This design was run with a modified .lib file in place of the original IHP SG13G2 PDK's. Gate delays, capacitances and power were changed (see the excerpt below), so these are not the results of the original IHP SG13G2. The PDK's .lef, .gds and wire RC files are unchanged.

### src/rtl/branch_resolve_unit_if.sv
// Bus between the EX stage, fetch redirect logic and the branch predictor
// update port of branch_resolve_unit.
interface branch_resolve_unit_if #(
    parameter int XLEN  = 32,
    parameter int CNT_W = 32
);
    logic             in_valid;
    logic             in_ready;
    logic [XLEN-1:0]  in_pc;
    logic [XLEN-1:0]  in_imm;
    logic [XLEN-1:0]  in_op1;
    logic [6:0]       in_opcode;
    logic [2:0]       in_func3;
    logic             zero_flag;
    logic             lt_flag;
    logic             ltu_flag;
    logic             pred_taken;
    logic [XLEN-1:0]  pred_target;

    logic             redirect_valid;
    logic [XLEN-1:0]  redirect_pc;
    logic             flush;

    logic             upd_valid;
    logic             upd_ready;
    logic [XLEN-1:0]  upd_pc;
    logic [XLEN-1:0]  upd_target;
    logic             upd_taken;
    logic             upd_is_jump;

    logic [CNT_W-1:0] branch_cnt;
    logic [CNT_W-1:0] mispredict_cnt;

    modport slave (
        input  in_valid, in_pc, in_imm, in_op1, in_opcode, in_func3,
               zero_flag, lt_flag, ltu_flag, pred_taken, pred_target, upd_ready,
        output in_ready, redirect_valid, redirect_pc, flush,
               upd_valid, upd_pc, upd_target, upd_taken, upd_is_jump,
               branch_cnt, mispredict_cnt
    );

    modport master (
        output in_valid, in_pc, in_imm, in_op1, in_opcode, in_func3,
               zero_flag, lt_flag, ltu_flag, pred_taken, pred_target, upd_ready,
        input  in_ready, redirect_valid, redirect_pc, flush,
               upd_valid, upd_pc, upd_target, upd_taken, upd_is_jump,
               branch_cnt, mispredict_cnt
    );
endinterface

### src/rtl/branch_resolve_unit.sv
// EX-stage branch/jump resolution: checks fetch predictions, issues a registered
// redirect on mispredict and queues predictor-training records.
module branch_resolve_unit #(
    parameter int XLEN      = 32,
    parameter int UPD_DEPTH = 4,
    parameter int CNT_W     = 32
) (
    input  logic                 clk,
    input  logic                 rst_n,
    branch_resolve_unit_if.slave bus
);
    localparam logic [6:0] OP_JAL   = 7'b1101111;
    localparam logic [6:0] OP_JALR  = 7'b1100111;
    localparam logic [6:0] OP_BTYPE = 7'b1100011;
    localparam int         PTR_W    = $clog2(UPD_DEPTH);

    typedef struct packed {
        logic [XLEN-1:0] pc;
        logic [XLEN-1:0] target;
        logic            taken;
        logic            is_jump;
    } upd_rec_t;

    logic            is_jal, is_jalr, is_btype, is_ctrl;
    logic            cond, actual_taken, mispredict;
    logic            accept, push, pop, full, empty;
    logic [XLEN-1:0] jalr_sum, target, fallthrough;

    logic [PTR_W:0]  wr_ptr, rd_ptr;
    upd_rec_t        fifo_mem [UPD_DEPTH];
    upd_rec_t        head;

    logic             redirect_valid_q;
    logic [XLEN-1:0]  redirect_pc_q;
    logic [CNT_W-1:0] branch_cnt_q, mispredict_cnt_q;

    assign is_jal   = (bus.in_opcode == OP_JAL);
    assign is_jalr  = (bus.in_opcode == OP_JALR);
    assign is_btype = (bus.in_opcode == OP_BTYPE);
    assign is_ctrl  = is_jal | is_jalr | is_btype;

    always_comb begin
        cond = 1'b0;
        case (bus.in_func3)
            3'b000:  cond = bus.zero_flag;
            3'b001:  cond = ~bus.zero_flag;
            3'b100:  cond = bus.lt_flag;
            3'b101:  cond = ~bus.lt_flag;
            3'b110:  cond = bus.ltu_flag;
            3'b111:  cond = ~bus.ltu_flag;
            default: cond = 1'b0;
        endcase
    end

    // JALR clears bit 0 of the computed address; all sums wrap modulo 2^XLEN
    assign jalr_sum     = bus.in_op1 + bus.in_imm;
    assign target       = is_jalr ? (jalr_sum & ~{{(XLEN-1){1'b0}}, 1'b1})
                                  : (bus.in_pc + bus.in_imm);
    assign fallthrough  = bus.in_pc + XLEN'(4);
    assign actual_taken = is_jal | is_jalr | (is_btype & cond);
    assign mispredict   = (actual_taken != bus.pred_taken) |
                          (actual_taken & bus.pred_taken & (bus.pred_target != target));

    assign full   = (wr_ptr[PTR_W] != rd_ptr[PTR_W]) &&
                    (wr_ptr[PTR_W-1:0] == rd_ptr[PTR_W-1:0]);
    assign empty  = (wr_ptr == rd_ptr);
    // An instruction arriving while a redirect is out is on the wrong path
    assign accept = bus.in_valid & ~full & ~redirect_valid_q;
    assign push   = accept & is_ctrl;
    assign pop    = ~empty & bus.upd_ready;

    always_ff @(posedge clk or negedge rst_n) begin
        if (!rst_n) begin
            redirect_valid_q <= 1'b0;
            redirect_pc_q    <= '0;
        end else begin
            redirect_valid_q <= accept & mispredict;
            if (accept & mispredict)
                redirect_pc_q <= actual_taken ? target : fallthrough;
        end
    end

    always_ff @(posedge clk or negedge rst_n) begin
        if (!rst_n) begin
            wr_ptr <= '0;
            rd_ptr <= '0;
        end else begin
            if (push) wr_ptr <= wr_ptr + (PTR_W+1)'(1);
            if (pop)  rd_ptr <= rd_ptr + (PTR_W+1)'(1);
        end
    end

    always_ff @(posedge clk) begin
        if (push)
            fifo_mem[wr_ptr[PTR_W-1:0]] <= '{pc: bus.in_pc, target: target,
                                            taken: actual_taken, is_jump: is_jal | is_jalr};
    end

    always_ff @(posedge clk or negedge rst_n) begin
        if (!rst_n) begin
            branch_cnt_q     <= '0;
            mispredict_cnt_q <= '0;
        end else begin
            if (push && branch_cnt_q != '1)
                branch_cnt_q <= branch_cnt_q + CNT_W'(1);
            if (accept && mispredict && mispredict_cnt_q != '1)
                mispredict_cnt_q <= mispredict_cnt_q + CNT_W'(1);
        end
    end

    // Head fields read as zero while the queue is empty
    assign head = fifo_mem[rd_ptr[PTR_W-1:0]];

    assign bus.in_ready       = ~full;
    assign bus.redirect_valid = redirect_valid_q;
    assign bus.redirect_pc    = redirect_pc_q;
    assign bus.flush          = redirect_valid_q;
    assign bus.upd_valid      = ~empty;
    assign bus.upd_pc         = empty ? '0 : head.pc;
    assign bus.upd_target     = empty ? '0 : head.target;
    assign bus.upd_taken      = empty ? 1'b0 : head.taken;
    assign bus.upd_is_jump    = empty ? 1'b0 : head.is_jump;
    assign bus.branch_cnt     = branch_cnt_q;
    assign bus.mispredict_cnt = mispredict_cnt_q;
endmodule

### src/flat_wrapper.sv
// flat-port wrapper written by rule: the top's interface ports become plain ports
module branch_resolve_unit_flat 
#(
    parameter int XLEN      = 32,
    parameter int UPD_DEPTH = 4,
    parameter int CNT_W     = 32
)
  (clk, rst_n, bus_in_valid, bus_in_pc, bus_in_imm, bus_in_op1, bus_in_opcode, bus_in_func3, bus_zero_flag, bus_lt_flag, bus_ltu_flag, bus_pred_taken, bus_pred_target, bus_upd_ready, bus_in_ready, bus_redirect_valid, bus_redirect_pc, bus_flush, bus_upd_valid, bus_upd_pc, bus_upd_target, bus_upd_taken, bus_upd_is_jump, bus_branch_cnt, bus_mispredict_cnt);
  branch_resolve_unit_if #(.XLEN(XLEN), .CNT_W(CNT_W)) bus_i ();
  input  logic clk;
  input  logic rst_n;
  input wire logic [$bits(bus_i.in_valid)-1:0] bus_in_valid;
  input wire logic [$bits(bus_i.in_pc)-1:0] bus_in_pc;
  input wire logic [$bits(bus_i.in_imm)-1:0] bus_in_imm;
  input wire logic [$bits(bus_i.in_op1)-1:0] bus_in_op1;
  input wire logic [$bits(bus_i.in_opcode)-1:0] bus_in_opcode;
  input wire logic [$bits(bus_i.in_func3)-1:0] bus_in_func3;
  input wire logic [$bits(bus_i.zero_flag)-1:0] bus_zero_flag;
  input wire logic [$bits(bus_i.lt_flag)-1:0] bus_lt_flag;
  input wire logic [$bits(bus_i.ltu_flag)-1:0] bus_ltu_flag;
  input wire logic [$bits(bus_i.pred_taken)-1:0] bus_pred_taken;
  input wire logic [$bits(bus_i.pred_target)-1:0] bus_pred_target;
  input wire logic [$bits(bus_i.upd_ready)-1:0] bus_upd_ready;
  output wire logic [$bits(bus_i.in_ready)-1:0] bus_in_ready;
  output wire logic [$bits(bus_i.redirect_valid)-1:0] bus_redirect_valid;
  output wire logic [$bits(bus_i.redirect_pc)-1:0] bus_redirect_pc;
  output wire logic [$bits(bus_i.flush)-1:0] bus_flush;
  output wire logic [$bits(bus_i.upd_valid)-1:0] bus_upd_valid;
  output wire logic [$bits(bus_i.upd_pc)-1:0] bus_upd_pc;
  output wire logic [$bits(bus_i.upd_target)-1:0] bus_upd_target;
  output wire logic [$bits(bus_i.upd_taken)-1:0] bus_upd_taken;
  output wire logic [$bits(bus_i.upd_is_jump)-1:0] bus_upd_is_jump;
  output wire logic [$bits(bus_i.branch_cnt)-1:0] bus_branch_cnt;
  output wire logic [$bits(bus_i.mispredict_cnt)-1:0] bus_mispredict_cnt;
  assign bus_i.in_valid = bus_in_valid;
  assign bus_i.in_pc = bus_in_pc;
  assign bus_i.in_imm = bus_in_imm;
  assign bus_i.in_op1 = bus_in_op1;
  assign bus_i.in_opcode = bus_in_opcode;
  assign bus_i.in_func3 = bus_in_func3;
  assign bus_i.zero_flag = bus_zero_flag;
  assign bus_i.lt_flag = bus_lt_flag;
  assign bus_i.ltu_flag = bus_ltu_flag;
  assign bus_i.pred_taken = bus_pred_taken;
  assign bus_i.pred_target = bus_pred_target;
  assign bus_i.upd_ready = bus_upd_ready;
  assign bus_in_ready = bus_i.in_ready;
  assign bus_redirect_valid = bus_i.redirect_valid;
  assign bus_redirect_pc = bus_i.redirect_pc;
  assign bus_flush = bus_i.flush;
  assign bus_upd_valid = bus_i.upd_valid;
  assign bus_upd_pc = bus_i.upd_pc;
  assign bus_upd_target = bus_i.upd_target;
  assign bus_upd_taken = bus_i.upd_taken;
  assign bus_upd_is_jump = bus_i.upd_is_jump;
  assign bus_branch_cnt = bus_i.branch_cnt;
  assign bus_mispredict_cnt = bus_i.mispredict_cnt;
  branch_resolve_unit #(.XLEN(XLEN), .UPD_DEPTH(UPD_DEPTH), .CNT_W(CNT_W)) u_core (.clk(clk), .rst_n(rst_n), .bus(bus_i));
endmodule
### config.mk
export PLATFORM = ihp-sg13g2
export DESIGN_NAME = branch_resolve_unit_flat
export DESIGN_NICKNAME = d
export VERILOG_FILES = /design/src/rtl/branch_resolve_unit_if.sv /design/src/rtl/branch_resolve_unit.sv /design/src/flat_wrapper.sv
export SDC_FILE = /design/constraint.sdc
export NUM_CORES = 1
export LEC_CHECK = 0
export BUFFER_PORTS_ARGS = -buffer_cell sg13g2_buf_2
export CAP_MARGIN = 20
export CORE_ASPECT_RATIO = 2
export CORE_MARGIN = 20
export CORE_UTILIZATION = 50
export CTS_CLUSTER_DIAMETER = 50
export DETAILED_ROUTE_END_ITERATION = 12
export LIB_FILES = /design/modified/sg13g2_stdcell_typ_1p20V_25C.lib
export PLACE_DENSITY = 0.71
export SLEW_MARGIN = 5
export SYNTH_ARGS = -nofsm -noshare
export SYNTH_HDL_FRONTEND = slang
export SYNTH_SLANG_ARGS = --single-unit
### constraint.sdc
create_clock -name clk -period 8.55 [get_ports clk]
set_input_delay 1.2825 -clock clk [delete_from_list [all_inputs] [get_ports clk]]
set_output_delay 1.2825 -clock clk [all_outputs]
set_load 0.005 [all_outputs]
### ihp-sg13g2_excerpts/config.mk
# Excerpt of ihp-sg13g2/config.mk
# A value set with ?= is a default, which the design's own settings replace.
export DONT_USE_CELLS += \
sg13g2_lgcp_1 \
sg13g2_sighold \
sg13g2_slgcp_1 \
sg13g2_dfrbp_2
export IO_PLACER_V ?= Metal2
export IO_PLACER_H ?= Metal3
export CORE_MARGIN ?= 17.5
export PLACE_DENSITY ?= 0.65
export MIN_ROUTING_LAYER    ?= Metal2
export MAX_ROUTING_LAYER    ?= Metal5
### ihp-sg13g2_excerpts/tech.lef
# Excerpt of ihp-sg13g2/lef/sg13g2_tech.lef
LAYER Metal1
  TYPE ROUTING ;
  DIRECTION HORIZONTAL ;
  PITCH 0.42 ;
  WIDTH 0.16 ;
END Metal1
LAYER Metal2
  TYPE ROUTING ;
  DIRECTION VERTICAL ;
  PITCH 0.48 ;
  WIDTH 0.20 ;
END Metal2
LAYER Metal3
  TYPE ROUTING ;
  DIRECTION HORIZONTAL ;
  PITCH 0.42 ;
  WIDTH 0.20 ;
END Metal3
LAYER Metal4
  TYPE ROUTING ;
  DIRECTION VERTICAL ;
  PITCH 0.48 ;
  WIDTH 0.20 ;
END Metal4
LAYER Metal5
  TYPE ROUTING ;
  DIRECTION HORIZONTAL ;
  PITCH 0.42 ;
  WIDTH 0.20 ;
END Metal5
# Excerpt of ihp-sg13g2/lef/sg13g2_stdcell.lef
SITE CoreSite
  CLASS CORE ;
  SIZE 0.48 BY 3.78 ;
END CoreSite
### ihp-sg13g2_excerpts/setRC.tcl
# Excerpt of ihp-sg13g2/setRC.tcl
# kohm/um and pF/um, for estimates until the routed wires are extracted.
set_layer_rc -layer Metal2 -resistance 2.53519E-03 -capacitance 1.69121E-04
set_layer_rc -layer Metal3 -resistance 1.54329E-03 -capacitance 1.82832E-04
set_layer_rc -layer Metal4 -resistance 6.31424E-04 -capacitance 1.66454E-04
set_layer_rc -layer Metal5 -resistance 6.84051E-04 -capacitance 8.57431E-05
set_wire_rc -signal -resistance 2.07259E-03 -capacitance 1.73072E-04
set_wire_rc -clock -resistance 2.48603E-03 -capacitance 1.44812E-04
### ihp-sg13g2_excerpts/modified/cells.lib
/* modified .lib (not the original values) */
/* Excerpt of the modified library that the flow read. It holds, for a selection of cell families,
   the type with the most instances after synthesis of the first run. Some cells of the worst setup
   path after layout of the first run are included. Delay tables are given for some arcs of that
   path, cut to the rows and columns near its slews and loads. Where several tables fit an arc's
   edges, the slowest sets its delay; tables that set no delay on this path are left out. The other
   tables are samples, cut to their first index points. Other cells, attributes and tables are
   omitted. */
/* /design/modified/sg13g2_stdcell_typ_1p20V_25C.lib (modified) */
library (sg13g2_stdcell_typ_1p20V_25C) {
  delay_model : table_lookup;
  capacitive_load_unit (1,pf);
  leakage_power_unit : "1pW";
  time_unit : "1ns";
  voltage_unit : "1V";
  nom_voltage : 1.2;
  power_lut_template (POWER_7x7ds1) {
    variable_1 : input_transition_time;
    variable_2 : total_output_net_capacitance;
  }
  lu_table_template (TIMING_DELAY_7x7ds1) {
    variable_1 : input_net_transition;
    variable_2 : total_output_net_capacitance;
  }
  power_lut_template (passive_POWER_7x1ds1) {
    variable_1 : input_transition_time;
  }
  cell (sg13g2_a21oi_1) {
    area : 9.072;
    cell_leakage_power : 154.544;
    pin (Y) {
      direction : "output";
      function : "!((A1*A2)+B1)";
      max_capacitance : 0.3;
    }
    pin (A1) {
      direction : "input";
      capacitance : 0.00274267;
    }
    pin (A2) {
      direction : "input";
      capacitance : 0.00277504;
    }
    pin (B1) {
      direction : "input";
      capacitance : 0.00261924;
    }
  }
  cell (sg13g2_a22oi_1) {
    area : 10.8486;
    pin (Y) {
      direction : "output";
      function : "!((A1*A2)+(B1*B2))";
      max_capacitance : 0.3;
      timing () {
        related_pin : "B2";
        timing_sense : negative_unate;
        timing_type : combinational;
        when : "(A1 * !A2)";
        cell_rise (TIMING_DELAY_7x7ds1) {
          index_1 ("0.0966, 0.174, 0.3294");
          index_2 ("0.001, 0.0234");
          values ( \
            "0.124284, 0.350978", \
            "0.152928, 0.405598", \
            "0.191628, 0.502618" \
          );
        }
      }
    }
    pin (A1) {
      direction : "input";
      capacitance : 0.00282429;
    }
    pin (A2) {
      direction : "input";
      capacitance : 0.00281708;
    }
    pin (B1) {
      direction : "input";
      capacitance : 0.00276446;
    }
    pin (B2) {
      direction : "input";
      capacitance : 0.002744;
    }
  }
  cell (sg13g2_and2_1) {
    area : 9.072;
    cell_leakage_power : 355.034;
    pin (X) {
      direction : "output";
      function : "(A*B)";
      max_capacitance : 0.3;
      timing () {
        related_pin : "B";
        timing_sense : positive_unate;
        timing_type : combinational;
        cell_fall (TIMING_DELAY_7x7ds1) {
          index_1 ("0.3294, 0.6408");
          index_2 ("0.039, 0.0648, 0.108");
          values ( \
            "0.378003, 0.464909, 0.609102", \
            "0.456759, 0.543416, 0.687321" \
          );
        }
      }
    }
    pin (A) {
      direction : "input";
      capacitance : 0.00205947;
    }
    pin (B) {
      direction : "input";
      capacitance : 0.00205426;
    }
  }
  cell (sg13g2_buf_1) {
    area : 7.2576;
    cell_leakage_power : 159.96;
    pin (X) {
      direction : "output";
      function : "A";
      max_capacitance : 0.3;
      internal_power () {
        related_pin : "A";
        rise_power (POWER_7x7ds1) {
          index_1 ("0.0186, 0.0966");
          index_2 ("0.001, 0.0234, 0.039");
          values ( \
            "0.00325722, 0.00349092, 0.00348492", \
            "0.00310254, 0.00329409, 0.00333787" \
          );
        }
      }
    }
    pin (A) {
      direction : "input";
      capacitance : 0.00176544;
    }
  }
  cell (sg13g2_buf_2) {
    area : 9.072;
    pin (X) {
      direction : "output";
      function : "A";
      max_capacitance : 0.6;
      timing () {
        related_pin : "A";
        timing_sense : positive_unate;
        timing_type : combinational;
        cell_fall (TIMING_DELAY_7x7ds1) {
          index_1 ("0.0186, 0.0966, 0.174");
          index_2 ("0.001, 0.0468");
          values ( \
            "0.0573848, 0.115214", \
            "0.091489, 0.15054", \
            "0.113911, 0.174753" \
          );
        }
      }
    }
    pin (A) {
      direction : "input";
      capacitance : 0.00204302;
    }
  }
  cell (sg13g2_dfrbpq_1) {
    area : 48.9888;
    cell_leakage_power : 1133.35;
    pin (Q) {
      direction : "output";
      function : "IQ";
      max_capacitance : 0.3;
      timing () {
        related_pin : "CLK";
        timing_sense : non_unate;
        timing_type : rising_edge;
        cell_rise (TIMING_DELAY_7x7ds1) {
          index_1 ("0.0186, 0.0966, 0.174");
          index_2 ("0.001, 0.0234, 0.039");
          values ( \
            "0.237594, 0.336765, 0.402605", \
            "0.294702, 0.394747, 0.460764", \
            "0.333719, 0.43358, 0.49958" \
          );
        }
      }
    }
    pin (CLK) {
      direction : "input";
      capacitance : 0.00290816;
      internal_power () {
        rise_power (passive_POWER_7x1ds1) {
          index_1 ("0.0186, 0.0966, 0.174");
          values ( \
            "0.00773276, 0.00746235, 0.00748083" \
          );
        }
      }
    }
    pin (D) {
      direction : "input";
      capacitance : 0.0014906;
    }
    pin (RESET_B) {
      direction : "input";
      capacitance : 0.00534099;
    }
    ff (IQ,IQN) {
      clear : "RESET_B'";
      clocked_on : "CLK";
      next_state : "D";
    }
  }
  cell (sg13g2_inv_1) {
    area : 5.4432;
    cell_leakage_power : 109.626;
    pin (Y) {
      direction : "output";
      function : "!(A)";
      max_capacitance : 0.3;
      timing () {
        related_pin : "A";
        timing_sense : negative_unate;
        timing_type : combinational;
        cell_rise (TIMING_DELAY_7x7ds1) {
          index_1 ("0.0186, 0.0966, 0.174");
          index_2 ("0.001, 0.0234");
          values ( \
            "0.0283793, 0.117158", \
            "0.0549701, 0.175783", \
            "0.0682538, 0.222221" \
          );
        }
      }
    }
    pin (A) {
      direction : "input";
      capacitance : 0.00272408;
    }
  }
  cell (sg13g2_mux2_1) {
    area : 18.144;
    cell_leakage_power : 312.851;
    pin (X) {
      direction : "output";
      function : "(!S*A0)+(S*A1)";
      max_capacitance : 0.3;
      timing () {
        related_pin : "S";
        timing_sense : negative_unate;
        timing_type : combinational;
        when : "(A0 * !A1)";
        cell_rise (TIMING_DELAY_7x7ds1) {
          index_1 ("0.0966, 0.174, 0.3294");
          index_2 ("0.001, 0.0234");
          values ( \
            "0.145886, 0.213845", \
            "0.166182, 0.234115", \
            "0.194989, 0.262985" \
          );
        }
      }
      internal_power () {
        related_pin : "S";
        rise_power (POWER_7x7ds1) {
          index_1 ("0.0186, 0.0966, 0.174");
          index_2 ("0.001, 0.0234");
          values ( \
            "0.00626297, 0.00652559", \
            "0.00619995, 0.00644924", \
            "0.00617842, 0.00637886" \
          );
        }
      }
    }
    pin (A0) {
      direction : "input";
      capacitance : 0.00294738;
    }
    pin (A1) {
      direction : "input";
      capacitance : 0.00305769;
    }
    pin (S) {
      direction : "input";
      capacitance : 0.00535333;
    }
  }
  cell (sg13g2_nand2_1) {
    area : 7.2576;
    cell_leakage_power : 103.182;
    pin (Y) {
      direction : "output";
      function : "!(A*B)";
      max_capacitance : 0.3;
    }
    pin (A) {
      direction : "input";
      capacitance : 0.00288593;
    }
    pin (B) {
      direction : "input";
      capacitance : 0.00297812;
    }
  }
  cell (sg13g2_nand4_1) {
    area : 10.8864;
    pin (Y) {
      direction : "output";
      function : "!(A*B*C*D)";
      max_capacitance : 0.3;
      timing () {
        related_pin : "D";
        timing_sense : negative_unate;
        timing_type : combinational;
        cell_fall (TIMING_DELAY_7x7ds1) {
          index_1 ("0.0966, 0.174");
          index_2 ("0.001, 0.0234");
          values ( \
            "0.0957387, 0.255187", \
            "0.11132, 0.275824" \
          );
        }
      }
    }
    pin (A) {
      direction : "input";
      capacitance : 0.00287103;
    }
    pin (B) {
      direction : "input";
      capacitance : 0.00301034;
    }
    pin (C) {
      direction : "input";
      capacitance : 0.00302907;
    }
    pin (D) {
      direction : "input";
      capacitance : 0.00299934;
    }
  }
  cell (sg13g2_nor2_1) {
    area : 7.2576;
    cell_leakage_power : 121.068;
    pin (Y) {
      direction : "output";
      function : "!(A+B)";
      max_capacitance : 0.3;
    }
    pin (A) {
      direction : "input";
      capacitance : 0.0026758;
    }
    pin (B) {
      direction : "input";
      capacitance : 0.00256877;
    }
  }
  cell (sg13g2_nor4_2) {
    area : 21.7728;
    pin (Y) {
      direction : "output";
      function : "!(A+B+C+D)";
      max_capacitance : 0.6;
      timing () {
        related_pin : "D";
        timing_sense : negative_unate;
        timing_type : combinational;
        cell_rise (TIMING_DELAY_7x7ds1) {
          index_1 ("0.0186, 0.0966, 0.174");
          index_2 ("0.001, 0.0468");
          values ( \
            "0.0884176, 0.482678", \
            "0.122883, 0.519054", \
            "0.148262, 0.557827" \
          );
        }
      }
    }
    pin (A) {
      direction : "input";
      capacitance : 0.00506781;
    }
    pin (B) {
      direction : "input";
      capacitance : 0.0050311;
    }
    pin (C) {
      direction : "input";
      capacitance : 0.00499141;
    }
    pin (D) {
      direction : "input";
      capacitance : 0.00486989;
    }
  }
  cell (sg13g2_o21ai_1) {
    area : 9.072;
    cell_leakage_power : 187.427;
    pin (Y) {
      direction : "output";
      function : "!((A1+A2)*B1)";
      max_capacitance : 0.3;
      timing () {
        related_pin : "A1";
        timing_sense : negative_unate;
        timing_type : combinational;
        cell_fall (TIMING_DELAY_7x7ds1) {
          index_1 ("0.0186, 0.0966, 0.174");
          index_2 ("0.001, 0.0234");
          values ( \
            "0.069514, 0.212076", \
            "0.109818, 0.264832", \
            "0.134829, 0.309447" \
          );
        }
      }
    }
    pin (A1) {
      direction : "input";
      capacitance : 0.00316926;
    }
    pin (A2) {
      direction : "input";
      capacitance : 0.00314016;
    }
    pin (B1) {
      direction : "input";
      capacitance : 0.00301705;
    }
  }
  cell (sg13g2_or2_1) {
    area : 9.072;
    cell_leakage_power : 158.555;
    pin (X) {
      direction : "output";
      function : "(A+B)";
      max_capacitance : 0.3;
      timing () {
        related_pin : "A";
        timing_sense : positive_unate;
        timing_type : combinational;
        cell_rise (TIMING_DELAY_7x7ds1) {
          index_1 ("0.174, 0.3294, 0.6408");
          index_2 ("0.001, 0.0234, 0.039");
          values ( \
            "0.101047, 0.158983, 0.196346", \
            "0.130882, 0.190448, 0.227722", \
            "0.170914, 0.237035, 0.273833" \
          );
        }
      }
    }
    pin (A) {
      direction : "input";
      capacitance : 0.00185156;
    }
    pin (B) {
      direction : "input";
      capacitance : 0.00172284;
    }
  }
  cell (sg13g2_tiehi) {
    area : 7.2576;
    cell_leakage_power : 70.8406;
    pin (L_HI) {
      direction : "output";
      function : "1";
    }
  }
  cell (sg13g2_xnor2_1) {
    area : 14.5152;
    cell_leakage_power : 268.778;
    pin (Y) {
      direction : "output";
      function : "!(A^B)";
      max_capacitance : 0.3;
      timing () {
        related_pin : "B";
        timing_sense : positive_unate;
        timing_type : combinational;
        when : "A";
        cell_rise (TIMING_DELAY_7x7ds1) {
          index_1 ("0.0966, 0.174, 0.3294, 0.6408, 1.263, 2.5074");
          index_2 ("0.001, 0.0234, 0.039, 0.0648");
          values ( \
            "0.161533, 0.271546, 0.341107, 0.455675", \
            "0.195903, 0.307355, 0.37725, 0.491876", \
            "0.244451, 0.359924, 0.429482, 0.543898", \
            "0.312061, 0.438321, 0.508176, 0.621883", \
            "0.400565, 0.546733, 0.618378, 0.733613", \
            "0.516185, 0.696312, 0.773339, 0.889889" \
          );
        }
      }
      timing () {
        related_pin : "B";
        timing_sense : non_unate;
        timing_type : combinational;
        cell_rise (TIMING_DELAY_7x7ds1) {
          index_1 ("0.0966, 0.174, 0.3294, 0.6408, 1.263, 2.5074");
          index_2 ("0.001, 0.0234, 0.039, 0.0648");
          values ( \
            "0.121457, 0.348119, 0.493523, 0.732998", \
            "0.150031, 0.4033, 0.550264, 0.789763", \
            "0.188705, 0.499902, 0.660432, 0.906672", \
            "0.241231, 0.647972, 0.844128, 1.1231", \
            "0.308053, 0.850869, 1.10379, 1.45424", \
            "0.392505, 1.1153, 1.4585, 1.91857" \
          );
        }
      }
    }
    pin (A) {
      direction : "input";
      capacitance : 0.00477852;
    }
    pin (B) {
      direction : "input";
      capacitance : 0.00432506;
    }
  }
}
(results with the modified .lib)
**Word-level counts from Yosys, hierarchy flattened**

Memory sizes are Yosys's and may differ from the RTL's.
Cells that the tools add are included.
Widths: inputs -> output; s select.

- Bits in registers: 103
- Bits in writable memories: 264
- Word-level logic and storage cells: 61
- Memories kept: 1

Memories:

| name | words | width | rd ports | clocked after memory_dff | write ports | RTL line | RTL |
|---|---|---|---|---|---|---|---|
| u_core.fifo_mem | 4 | 66 | 1 | 0 | 1 | branch_resolve_unit.sv:30 | `upd_rec_t fifo_mem [UPD_DEPTH];` |

- $add $sub $neg: 7
- Equality and inequality tests: 15
- Muxes and demuxes: 9
- Bitwise operators: 18
- Reduce and logical (&&, ||, !) cells: 5

Operator list:

| cell | number |
|---|---|
| $mux 32 | 4 |
| $add 32x1->32 const B | 2 |
| $add 32x32->32 | 2 |
| $ne 32x32->1 const B | 2 |
| $add 32x3->32 const B | 1 |
| $ne 32x32->1 | 1 |
| $eq 7x7->1 const B | 3 |
| $eq 3x3->1 const B | 4 |
| $and 1x1->1 | 8 |
| $add 3x1->3 const B | 2 |
| $not 1->1 | 6 |
| $pmux 1 s6 | 1 |
| $logic_and 1x1->1 | 4 |
| $mux 1 | 4 |
| $or 1x1->1 | 4 |
| $eq 3x1->1 const B | 1 |
| $eq 3x3->1 | 1 |
| $logic_not 3->1 | 1 |
| $eq 2x2->1 | 1 |
| $ne 1x1->1 | 2 |

**Longest topological paths before layout**

Gate-level depths: netlist of the first run.

- Depth after elaboration: 9
- Depth in mapped cells: 26
- Mapped depth without buffers: 16

**Worst setup path before layout of the first run**

OpenSTA, ideal clock, no wires.

- Path kind: in2reg
- Start point: in bus_in_imm[9]
- End point: reg u_core.redirect_pc_q[21] (netlist: u_core.bus.redirect_pc[21])
- Library setup time: 0.181 ns
- Arrival time: 4.730 ns
- Data required time: 8.369 ns
- Slack: 3.639 ns
- Stages: 25
- Path buffers: 9
- Cell sequence: buf_1 -> buf_2 -> or2_1 -> buf_1 -> a221oi_1 -> o21ai_1 -> buf_1 -> a221oi_1 -> buf_1 -> and4_1 -> buf_1 -> nor4_1 -> nor4_1 -> xor2_1 -> nor4_1 -> a22oi_1 -> nor4_2 -> nand4_1 -> nor4_2 -> nand4_1 -> buf_4 -> and2_1 -> buf_8 -> buf_16 -> mux2_1

- Word-level cells in the longest chain between the ends: 6
- Elaborated cells on any way between the ends: 8

Ends and longest elaborated chain:

| item | RTL line | RTL |
|---|---|---|
| start, declared | flat_wrapper.sv:14 | `input wire logic [$bits(bus_i.in_imm)-1:0] bus_in_imm;` |
| $add 32x32->32, on equally long branches | branch_resolve_unit.sv:58, branch_resolve_unit.sv:56 |  |
| $mux 32 * | branch_resolve_unit.sv:57 | `assign target = is_jalr ? (jalr_sum & ~{{(XLEN-1){1'b0}}, 1'b1})` |
| $ne 32x32->1 | branch_resolve_unit.sv:62 | `(actual_taken & bus.pred_taken & (bus.pred_target != target));` |
| $and 1x1->1 | branch_resolve_unit.sv:62 |  |
| $or 1x1->1 | branch_resolve_unit.sv:61 | `assign mispredict = (actual_taken != bus.pred_taken) \|` |
| $and 1x1->1 | branch_resolve_unit.sv:78 | `if (accept & mispredict)` |
| end signal, assigned | branch_resolve_unit.sv:79 | `redirect_pc_q <= actual_taken ? target : fallthrough;` |
| end, declared | branch_resolve_unit.sv:34 | `logic [XLEN-1:0] redirect_pc_q;` |

Mark *: on every way between the ends. The rest lies on a longest branch, timed or not.
A chain may end at the register's enable or synchronous reset.

**Worst setup path after layout of the first run**

- Start point: in bus_in_imm[0]
- End point: reg u_core.redirect_pc_q[28] (netlist: u_core.bus.redirect_pc[28])

The elaborated chain is that of the path after synthesis.

**Use of the excerpt's cells after synthesis of the first run**

Instances and area:

| library cell | number | total area (sq um) |
|---|---|---|
| dfrbpq_1 | 367 | 17,978.9 |
| buf_1 | 311 | 2,257.1 |
| mux2_1 | 269 | 4,880.7 |
| nand2_1 | 187 | 1,357.2 |
| xnor2_1 | 153 | 2,220.8 |
| o21ai_1 | 131 | 1,188.4 |
| nor2_1 | 122 | 885.4 |
| and2_1 | 115 | 1,043.3 |
| a21oi_1 | 86 | 780.2 |
| nand4_1 | 68 | 740.3 |
| inv_1 | 49 | 266.7 |
| or2_1 | 37 | 335.7 |
| buf_2 | 32 | 290.3 |
| a22oi_1 | 23 | 249.5 |
| nor4_2 | 5 | 108.9 |
| tiehi | 1 | 7.3 |
| types not in the excerpt (22) | 523 | 8,012.4 |
| total | 2,479 | 42,603.1 |

**Slew, load and delay along the final worst setup path of the first run**

Extracted parasitics: loads include the wires, and delays are computed at the effective capacitance, not at the whole load.

- Path kind: in2reg
- Input arrival: 1.2825 ns

Arc by arc:

| library cell | arc | edge in and out | input wire delay (ns) | input transition (ns) | fanout | load (pF) | cell delay (ns) | arrival at the output (ns) |
|---|---|---|---|---|---|---|---|---|
| buf_2 | A->X | fall->fall | 0.0001 | 0.0001 | 3 | 0.0101 | 0.0607 | 1.3432 |
| buf_1 | A->X | fall->fall | 0.0001 | 0.0257 | 8 | 0.0363 | 0.1308 | 1.4742 |
| a21o_1 | A1->X | fall->fall | 0.0002 | 0.1105 | 2 | 0.0086 | 0.2389 | 1.7133 |
| a221oi_1 | A2->Y | fall->rise | 0.0001 | 0.0687 | 4 | 0.0167 | 0.4514 | 2.1648 |
| or2_1 | A->X | rise->rise | 0.0003 | 0.4302 | 4 | 0.0234 | 0.2051 | 2.3702 |
| o21ai_1 | A1->Y | rise->fall | 0.0006 | 0.0895 | 2 | 0.0144 | 0.1984 | 2.5692 |
| a22oi_1 | B2->Y | fall->rise | 0.0003 | 0.1823 | 5 | 0.0229 | 0.4050 | 2.9745 |
| a21o_1 | A1->X | rise->rise | 0.0004 | 0.3682 | 3 | 0.0158 | 0.3804 | 3.3554 |
| xnor2_1 | B->Y | rise->rise | 0.0002 | 0.1316 | 1 | 0.0051 | 0.1974 | 3.5530 |
| a21oi_1 | A2->Y | rise->fall | 0.0000 | 0.1409 | 1 | 0.0053 | 0.1692 | 3.7224 |
| xnor2_1 | B->Y | fall->rise | 0.0000 | 0.1164 | 6 | 0.0464 | 0.5756 | 4.2979 |
| xnor2_1 | B->Y | rise->rise | 0.0017 | 0.6449 | 1 | 0.0276 | 0.7013 | 5.0010 |
| and3_1 | A->X | rise->rise | 0.0012 | 0.5709 | 1 | 0.0166 | 0.4127 | 5.4149 |
| nand4_1 | D->Y | rise->fall | 0.0005 | 0.1406 | 1 | 0.0061 | 0.1416 | 5.5569 |
| nor4_2 | D->Y | fall->rise | 0.0001 | 0.1520 | 1 | 0.0040 | 0.1674 | 5.7244 |
| nand4_1 | A->Y | rise->fall | 0.0000 | 0.1576 | 8 | 0.0556 | 0.4818 | 6.2062 |
| and2_1 | B->X | fall->fall | 0.0037 | 0.5559 | 6 | 0.0444 | 0.4522 | 6.6621 |
| buf_1 | A->X | fall->fall | 0.0000 | 0.2194 | 8 | 0.0475 | 0.2122 | 6.8742 |
| buf_1 | A->X | fall->fall | 0.0014 | 0.1436 | 5 | 0.0377 | 0.1753 | 7.0510 |
| buf_1 | A->X | fall->fall | 0.0011 | 0.1154 | 7 | 0.0481 | 0.1898 | 7.2418 |
| mux2_1 | S->X | fall->rise | 0.0011 | 0.1444 | 1 | 0.0041 | 0.1679 | 7.4108 |

- Arrival time: 7.4108 ns
- Data required time: 8.6114 ns
- Slack: 1.2005 ns

(results with the modified .lib)
==> results of run 1 <==
## layout make-up
type | instances | area [um2]
sequential | 367 | 18000
clock buffer | 59 | 2620
tie | 264 | 1920
clock inverter | 1 | 18.1
fill | 4463 | 35500
timing repair buffer | 511 | 4270
inverter | 49 | 267
multi-input combinational | 1709 | 21500
## logic make-up (layout without fill, tap and decap cells)
group | count (synthesis) | count (layout) | share of synthesized area
AND/OR/NAND/NOR | 848 | 848 | 0.182
buffers and inverters | 402 | 620 | 0.0732
flip-flops | 367 | 367 | 0.422
multiplexers | 336 | 336 | 0.174
AO/OA/AOI/OAI | 310 | 310 | 0.0747
XOR/XNOR | 215 | 215 | 0.0733
other | 1 | 264 | 0.000170
## how the worst min path moves through the flow
| stage | from | end | slack, ns | cells after the start |
|---|---|---|---|---|
| floorplan | u_core.fifo_mem[2][15] | u_core.fifo_mem[2][15] | 0.39 | 2 |
| global placement | u_core.fifo_mem[3][15] | u_core.fifo_mem[3][15] | 0.40 | 2 |
| detailed placement | u_core.fifo_mem[2][22] | u_core.fifo_mem[2][22] | 0.41 | 2 |
| CTS | u_core.fifo_mem[2][22] | u_core.fifo_mem[2][22] | 0.42 | 2 |
| global route | u_core.fifo_mem[2][22] | u_core.fifo_mem[2][22] | 0.44 | 2 |
| finish | u_core.fifo_mem[3][22] | u_core.fifo_mem[3][22] | 0.42 | 2 |
## critical path: cells and delay by family
family / cells / cell delay (ns)
and+or+nand+nor: 6 / 1.86
AOI/OAI and AO/OA: 6 / 1.84
xor gates and xnor gates: 3 / 1.48
buffers and inverters: 5 / 0.77
muxes: 1 / 0.17
## power by group
group          switching, W  internal, W
clock              0.000484     0.000562
combinational      0.000532     0.000472
sequential        0.0000976      0.00183
## flip-flops by register name, indices dropped and copies added, names as in the netlist
name	count
u_core.fifo_mem	264
u_core.rd_ptr	3
u_core.bus.flush	1
u_core.wr_ptr	3
u_core.bus.mispredict_cnt	32
u_core.bus.redirect_pc	32
u_core.bus.branch_cnt	32
## cell usage in the layout (no fill, tap or decap), types with 62 or more instances in the layout
cell	synthesis	final
and2_1	115	115
dfrbpq_1	367	367
buf_2	32	312
nor2_1	122	122
mux2_1	269	269
nand3_1	94	94
mux4_1	67	67
nand4_1	68	68
xor2_1	62	62
xnor2_1	153	153
nand2_1	187	187
buf_1	311	199
o21ai_1	131	131
tiehi	1	264
a21oi_1	86	86
## per-layer routing
metal / track usage / part of all wire / up-vias
Metal4: 0.0116 / 0.060 / 6
Metal5: 0 / 0.00019 / -
Metal1: - / - / 9605
Metal2: 0.288 / 0.52 / 8973
Metal3: 0.167 / 0.42 / 679
## per-stage QoR
stage / util / worst slack [ns]
after CTS: 0.578 / 1.24
final: 0.578 / 1.20
after detailed placement: 0.546 / 0.964
after global placement: 0.546 / 1.09
after floorplan: - / 3.64
after global routing: 0.578 / 0.778
==> key figures, run 1 <==
Global route
  • First-pass GRT wire length: 145000 um
  • Vias in the first global route: 19155
  • GRT Util Overall: 0.113
  • Initial antenna violation count: 0
  • Largest net degree at the start of global routing: 9
  • GRT overflow: 0

Flow run
  • Number of max-cap violations: 0

Place
  • Placed cell area: 0.0459 mm2
  • IO buf count: 311
  • Placed insts: 2900
  • HPWL Detailed: 79300 um
  • GPL Wtd Cong: 0.569

Layout
  • Final Cell Area: 0.0486 mm2
  • # diodes: 0
  • Share of cells above drive strength 1: 0.130
  • Area delta synth->final: 14.0%
  • Number of nets in the layout: 3104
  • Finished Layout Cells: 2960

Logic synthesis
  • Synth top area share: 0.422
  • Sequential area share after synthesis: 0.422
  • Synth area leaders: dfrbpq_1 (42%), mux2_1 (11%), mux4_1 (6.0%)
  • Most frequent cells after synthesis: dfrbpq_1 (367), buf_1 (311), mux2_1 (269)
  • Syn avg cell area: 17.2 um2
  • Mapped cell area: 0.0426 mm2
  • Post-Syn Instances: 2479
  • Most numerous cell in the Yosys netlist: dfrbpq_1
  • Largest area contributor in the netlist: dfrbpq_1
  • Ys flop type: dfrbpq_1
  • #FFs+latches synth: 367
  • Synth cell types: 38
  • Synth warn: 1

Worst setup path
  • CP Data Arrival Time: 7.41 ns
  • Worst r2r dst: u_core.bus.mispredict_cnt[7]
  • CP Cell Sequence: buf_2, buf_1, a21o_1, a221oi_1, or2_1, o21ai_1, a22oi_1, a21o_1, xnor2_1, a21oi_1, xnor2_1, xnor2_1, and3_1, nand4_1, nor4_2, nand4_1, and2_1, buf_1, buf_1, buf_1, mux2_1
  • R2R Path Start: u_core.bus.mispredict_cnt[2]
  • CP max stage delay: 0.70 ns
  • Kind of end point of the critical path: flop
  • Worst path most repeated cell: buf_1
  • WP data required: 8.61 ns
  • Startpoint types: primary input
  • End point of the critical path: u_core.bus.redirect_pc[28]
  • Worst Path Max Fanout: 8
  • Setup Crit Path Kind: primary input to flop
  • Reg2reg path depth: 18
  • Slowest library cell on the worst path: xnor2_1
  • Reg2reg setup slack: 4.37 ns
  • Setup crit start: bus_in_imm[0]

Clock tree
  • Inserted Clock Buffers: 56
  • CTS Hold Bufs: 0
  • Clock sink count: 367
  • Worst-path clk slew: 0.02 ns
  • Htree depth: 3
  • Postcts setup bufs: 0
  • CTS max path bufs: 3
  • CTS resizes: 0
  • Clk root buf: buf_16
  • CTS tree: built
  • Skew-Pair Late Insertion Delay: 0.24 ns

Worst hold path
  • Hold WC Path Type: flop to flop

Power and ir drop
  • Pwr Density: 82.0 mW/mm2
  • Pwr Total: 0.00399 W
  • Peak supply drop: 3.03 mV
  • Leakage power: 3310 nW

Timing
  • Clock period minus final worst setup slack: 7.35 ns
  • Final hold slack: 0.419 ns
  • Worst Skew: 0.00701 ns
  • Fin crit share: 0.860
  • Peak Freq: 136 MHz
  • Worst Max-Slew Pin Slew: 1.00 ns
  • RSZ-0062 raised after global routing: no
  • Final TNS setup: 0 ns
  • Slew Limit Headroom: 0.599
  • Fin. max-slew vios: 0
  • Max-fanout violation count: 0
  • Final Hold Viols: 0
  • Final setup viols: 0

Route
  • Vias per cell: 6.51
  • Post-route DRC: 0
  • Routed via count: 19263
  • Pre-antenna DRT Iters: 5
  • Initial DRC count: 1191
  • Routed len/inst: 32.8 um
  • Detail Route Antenna Nets: 0
  • DRT Metal2 WL: 50100 um
  • Final WL: 97200 um
  • Metal4 Wirelength: 5790 um
  • Metal3 Routed Length: 41300 um

Run status
  • Status: finished, final reports clean

Floorplanning
  • Die Span Y: 453 um
  • Top Ports: 312
  • Tap cells: 0
  • Core area: 0.0841 mm2
  • Row cnt: 108
  • Starting density of the core: 0.507
  • Die ar.: 0.112 mm2
  • Die X: 246 um
Power figures use the tool's default switching activity.
==> inputs of run 2 (changes only) <==
==> constraint.sdc (replaced) <==
create_clock -name clk -period 7.8 [get_ports clk]
set_input_delay 1.17 -clock clk [delete_from_list [all_inputs] [get_ports clk]]
set_output_delay 1.17 -clock clk [all_outputs]
set_load 0.005 [all_outputs]
(results with the modified .lib)
==> run 2 against run 1 <==
Cell count grew 0.30%; sequential cell count is the same; non-clock buffer count grew 8; largest cell class unchanged; register-to-register slack lost 0.87 ns; power grew 10%.
==> key figures, run 2 (synthesis results as in run 1) <==
Run status
  • Status: finished, final reports clean

Timing
  • Final setup viols: 0
  • Worst Max-Slew Pin Slew: 0.933 ns
  • Fin crit share: 0.871
  • Peak Freq: 147 MHz
  • Worst Skew: 0.00807 ns
  • Fin. max-slew vios: 0
  • Final TNS setup: 0 ns
  • Clock period minus final worst setup slack: 6.79 ns
  • Final Hold Viols: 0
  • Slew Limit Headroom: 0.628
  • RSZ-0062 raised after global routing: no
  • Max-fanout violation count: 0
  • Final hold slack: 0.419 ns

Global route
  • Most used routing layer: Metal2
  • First-pass GRT wire length: 145000 um
  • Metal2 Use GR: 0.288
  • GRT Util Overall: 0.113
  • Initial antenna violation count: 0
  • Vias in the first global route: 19062
  • GRT overflow: 0
  • GRT Metal3 Usage: 0.167
  • Largest net degree at the start of global routing: 9
  • Grt Metal4 use: 0.0119

Worst setup path
  • Kind of end point of the critical path: flop
  • Setup Crit Path Kind: primary input to flop
  • Startpoint types: primary input
  • WP data required: 7.86 ns
  • CP Data Arrival Time: 6.85 ns
  • Worst Path Max Fanout: 8

Route
  • Pre-antenna DRT Iters: 5
  • Vias per cell: 6.56
  • Post-route DRC: 0
  • Detail Route Antenna Nets: 0
  • Initial DRC count: 1284
  • Routed len/inst: 33.0 um
  • Routed via count: 19475
  • Final WL: 97900 um

Clock tree
  • CTS max path bufs: 3
  • Clock sink count: 367
  • CTS tree: built
  • Skew-Pair Late Insertion Delay: 0.25 ns
  • Clk root buf: buf_16
  • Inserted Clock Buffers: 56
  • Htree depth: 3
  • Worst-path clk slew: 0.02 ns
  • CTS resizes: 0
  • CTS Hold Bufs: 0
  • Postcts setup bufs: 0

Power and ir drop
  • Proportion of power drawn by flip-flops and latches: 0.484
  • Pwr Total: 0.00439 W
  • Leakage power: 3310 nW
  • Logic gate share of total power: 0.253
  • Sw frac: 0.280
  • Psw: 0.00123 W
  • Peak supply drop: 1.84 mV
  • Pwr Density: 90.1 mW/mm2
  • Clock Power Share: 0.263
  • Int Pwr: 0.00316 W

Layout
  • Most frequent cells in the layout: dfrbpq_1 (367), buf_2 (311), mux2_1 (269), tiehi (264), buf_1 (208)
  • Area delta synth->final: 14.2%
  • Most common cell after layout, fill and taps aside: dfrbpq_1
  • Final Cell Area: 0.0487 mm2
  • Finished Layout Cells: 2969
  • # diodes: 0
  • Share of cells above drive strength 1: 0.130
  • Fill cell count: 4437
  • Number of nets in the layout: 3112
  • Largest register FFs: 264

Floorplanning
  • Row cnt: 108
  • Tap cells: 0
  • Top Ports: 312
  • Starting density of the core: 0.507
  • Core area: 0.0841 mm2
  • Die X: 246 um
  • Die ar.: 0.112 mm2
  • Die Span Y: 453 um

Place
  • HPWL Detailed: 80300 um
  • GPL Wtd Cong: 0.580
  • Placed insts: 2908
  • Placed cell area: 0.0460 mm2
  • IO buf count: 311

Flow run
  • Number of max-cap violations: 0

Worst hold path
  • Hold WC Path Type: flop to flop
==> run 2: cell types whose count changed in the layout (fill, tap and decap cells not counted), sizes merged <==
| cell | change |
|---|---|
| inv | -1 |
| buf | +10 |
==> run 2: path summary, 6_finish.rpt <==
path                                                    from                            end  slack, ns  cells past startpoint
worst max-delay path                           bus_in_imm[9]      u_core.bus.redirect_pc[5]       1.01                     21
worst min-delay path                  u_core.fifo_mem[2][62]         u_core.fifo_mem[2][62]       0.42                      2
worst max register to register  u_core.bus.mispredict_cnt[1]   u_core.bus.mispredict_cnt[7]       3.50                     18
worst min register to register        u_core.fifo_mem[2][62]         u_core.fifo_mem[2][62]       0.42                      2
max in group asynchronous                              rst_n     u_core.bus.redirect_pc[27]       5.73                      4
min in group asynchronous                              rst_n  u_core.bus.mispredict_cnt[31]       1.26                      1
==> run 2: through the flow <==
stage,utilization,worst slack [ns]
after CTS,0.579,1.13
after detailed placement,0.547,0.872
after global routing,0.579,0.682
final,0.579,1.01
after floorplan,-,3.00
after global placement,0.547,0.971
==> run 2: power groups by stage <==
stage	combinational [W]	clock (W)	sequential [W]
CTS	0.00112	0.00116	0.00212
finish	0.00111	0.00115	0.00212
floorplan	0.000784	0	0.00208
detailed placement	0.00112	0	0.00213
global placement	0.00110	0	0.00213
global route	0.00121	0.00122	0.00214
==> run 2: metal layers <==
metal	wire, um	part of all wire
Metal3	41600	0.43
Metal5	1	0.000010
Metal2	50200	0.51
Metal4	6000	0.061
==> run 2: final cells by class <==
cell class / instances / area, um2 / area share
multi-input combinational: 1709 / 21500 / 0.442
tie: 264 / 1920 / 0.0394
clock buffer: 61 / 2680 / 0.0551
sequential: 367 / 18000 / 0.369
inverter: 49 / 267 / 0.00548
timing repair buffer: 519 / 4330 / 0.0890
==> run 2: worst max-delay path: stages <==
cell	delay [ns]
buf_2	0.08
buf_1	0.13
or2_1	0.15
a221oi_1	0.38
o21ai_1	0.42
a221oi_1	0.73
and4_1	0.49
nor4_1	0.12
nor4_1	0.45
xor2_1	0.25
nor4_1	0.28
a22oi_1	0.23
nor4_2	0.25
nand4_1	0.15
nor4_2	0.19
nand4_1	0.14
buf_1	0.22
and2_1	0.36
buf_1	0.25
buf_1	0.23
mux2_1	0.18
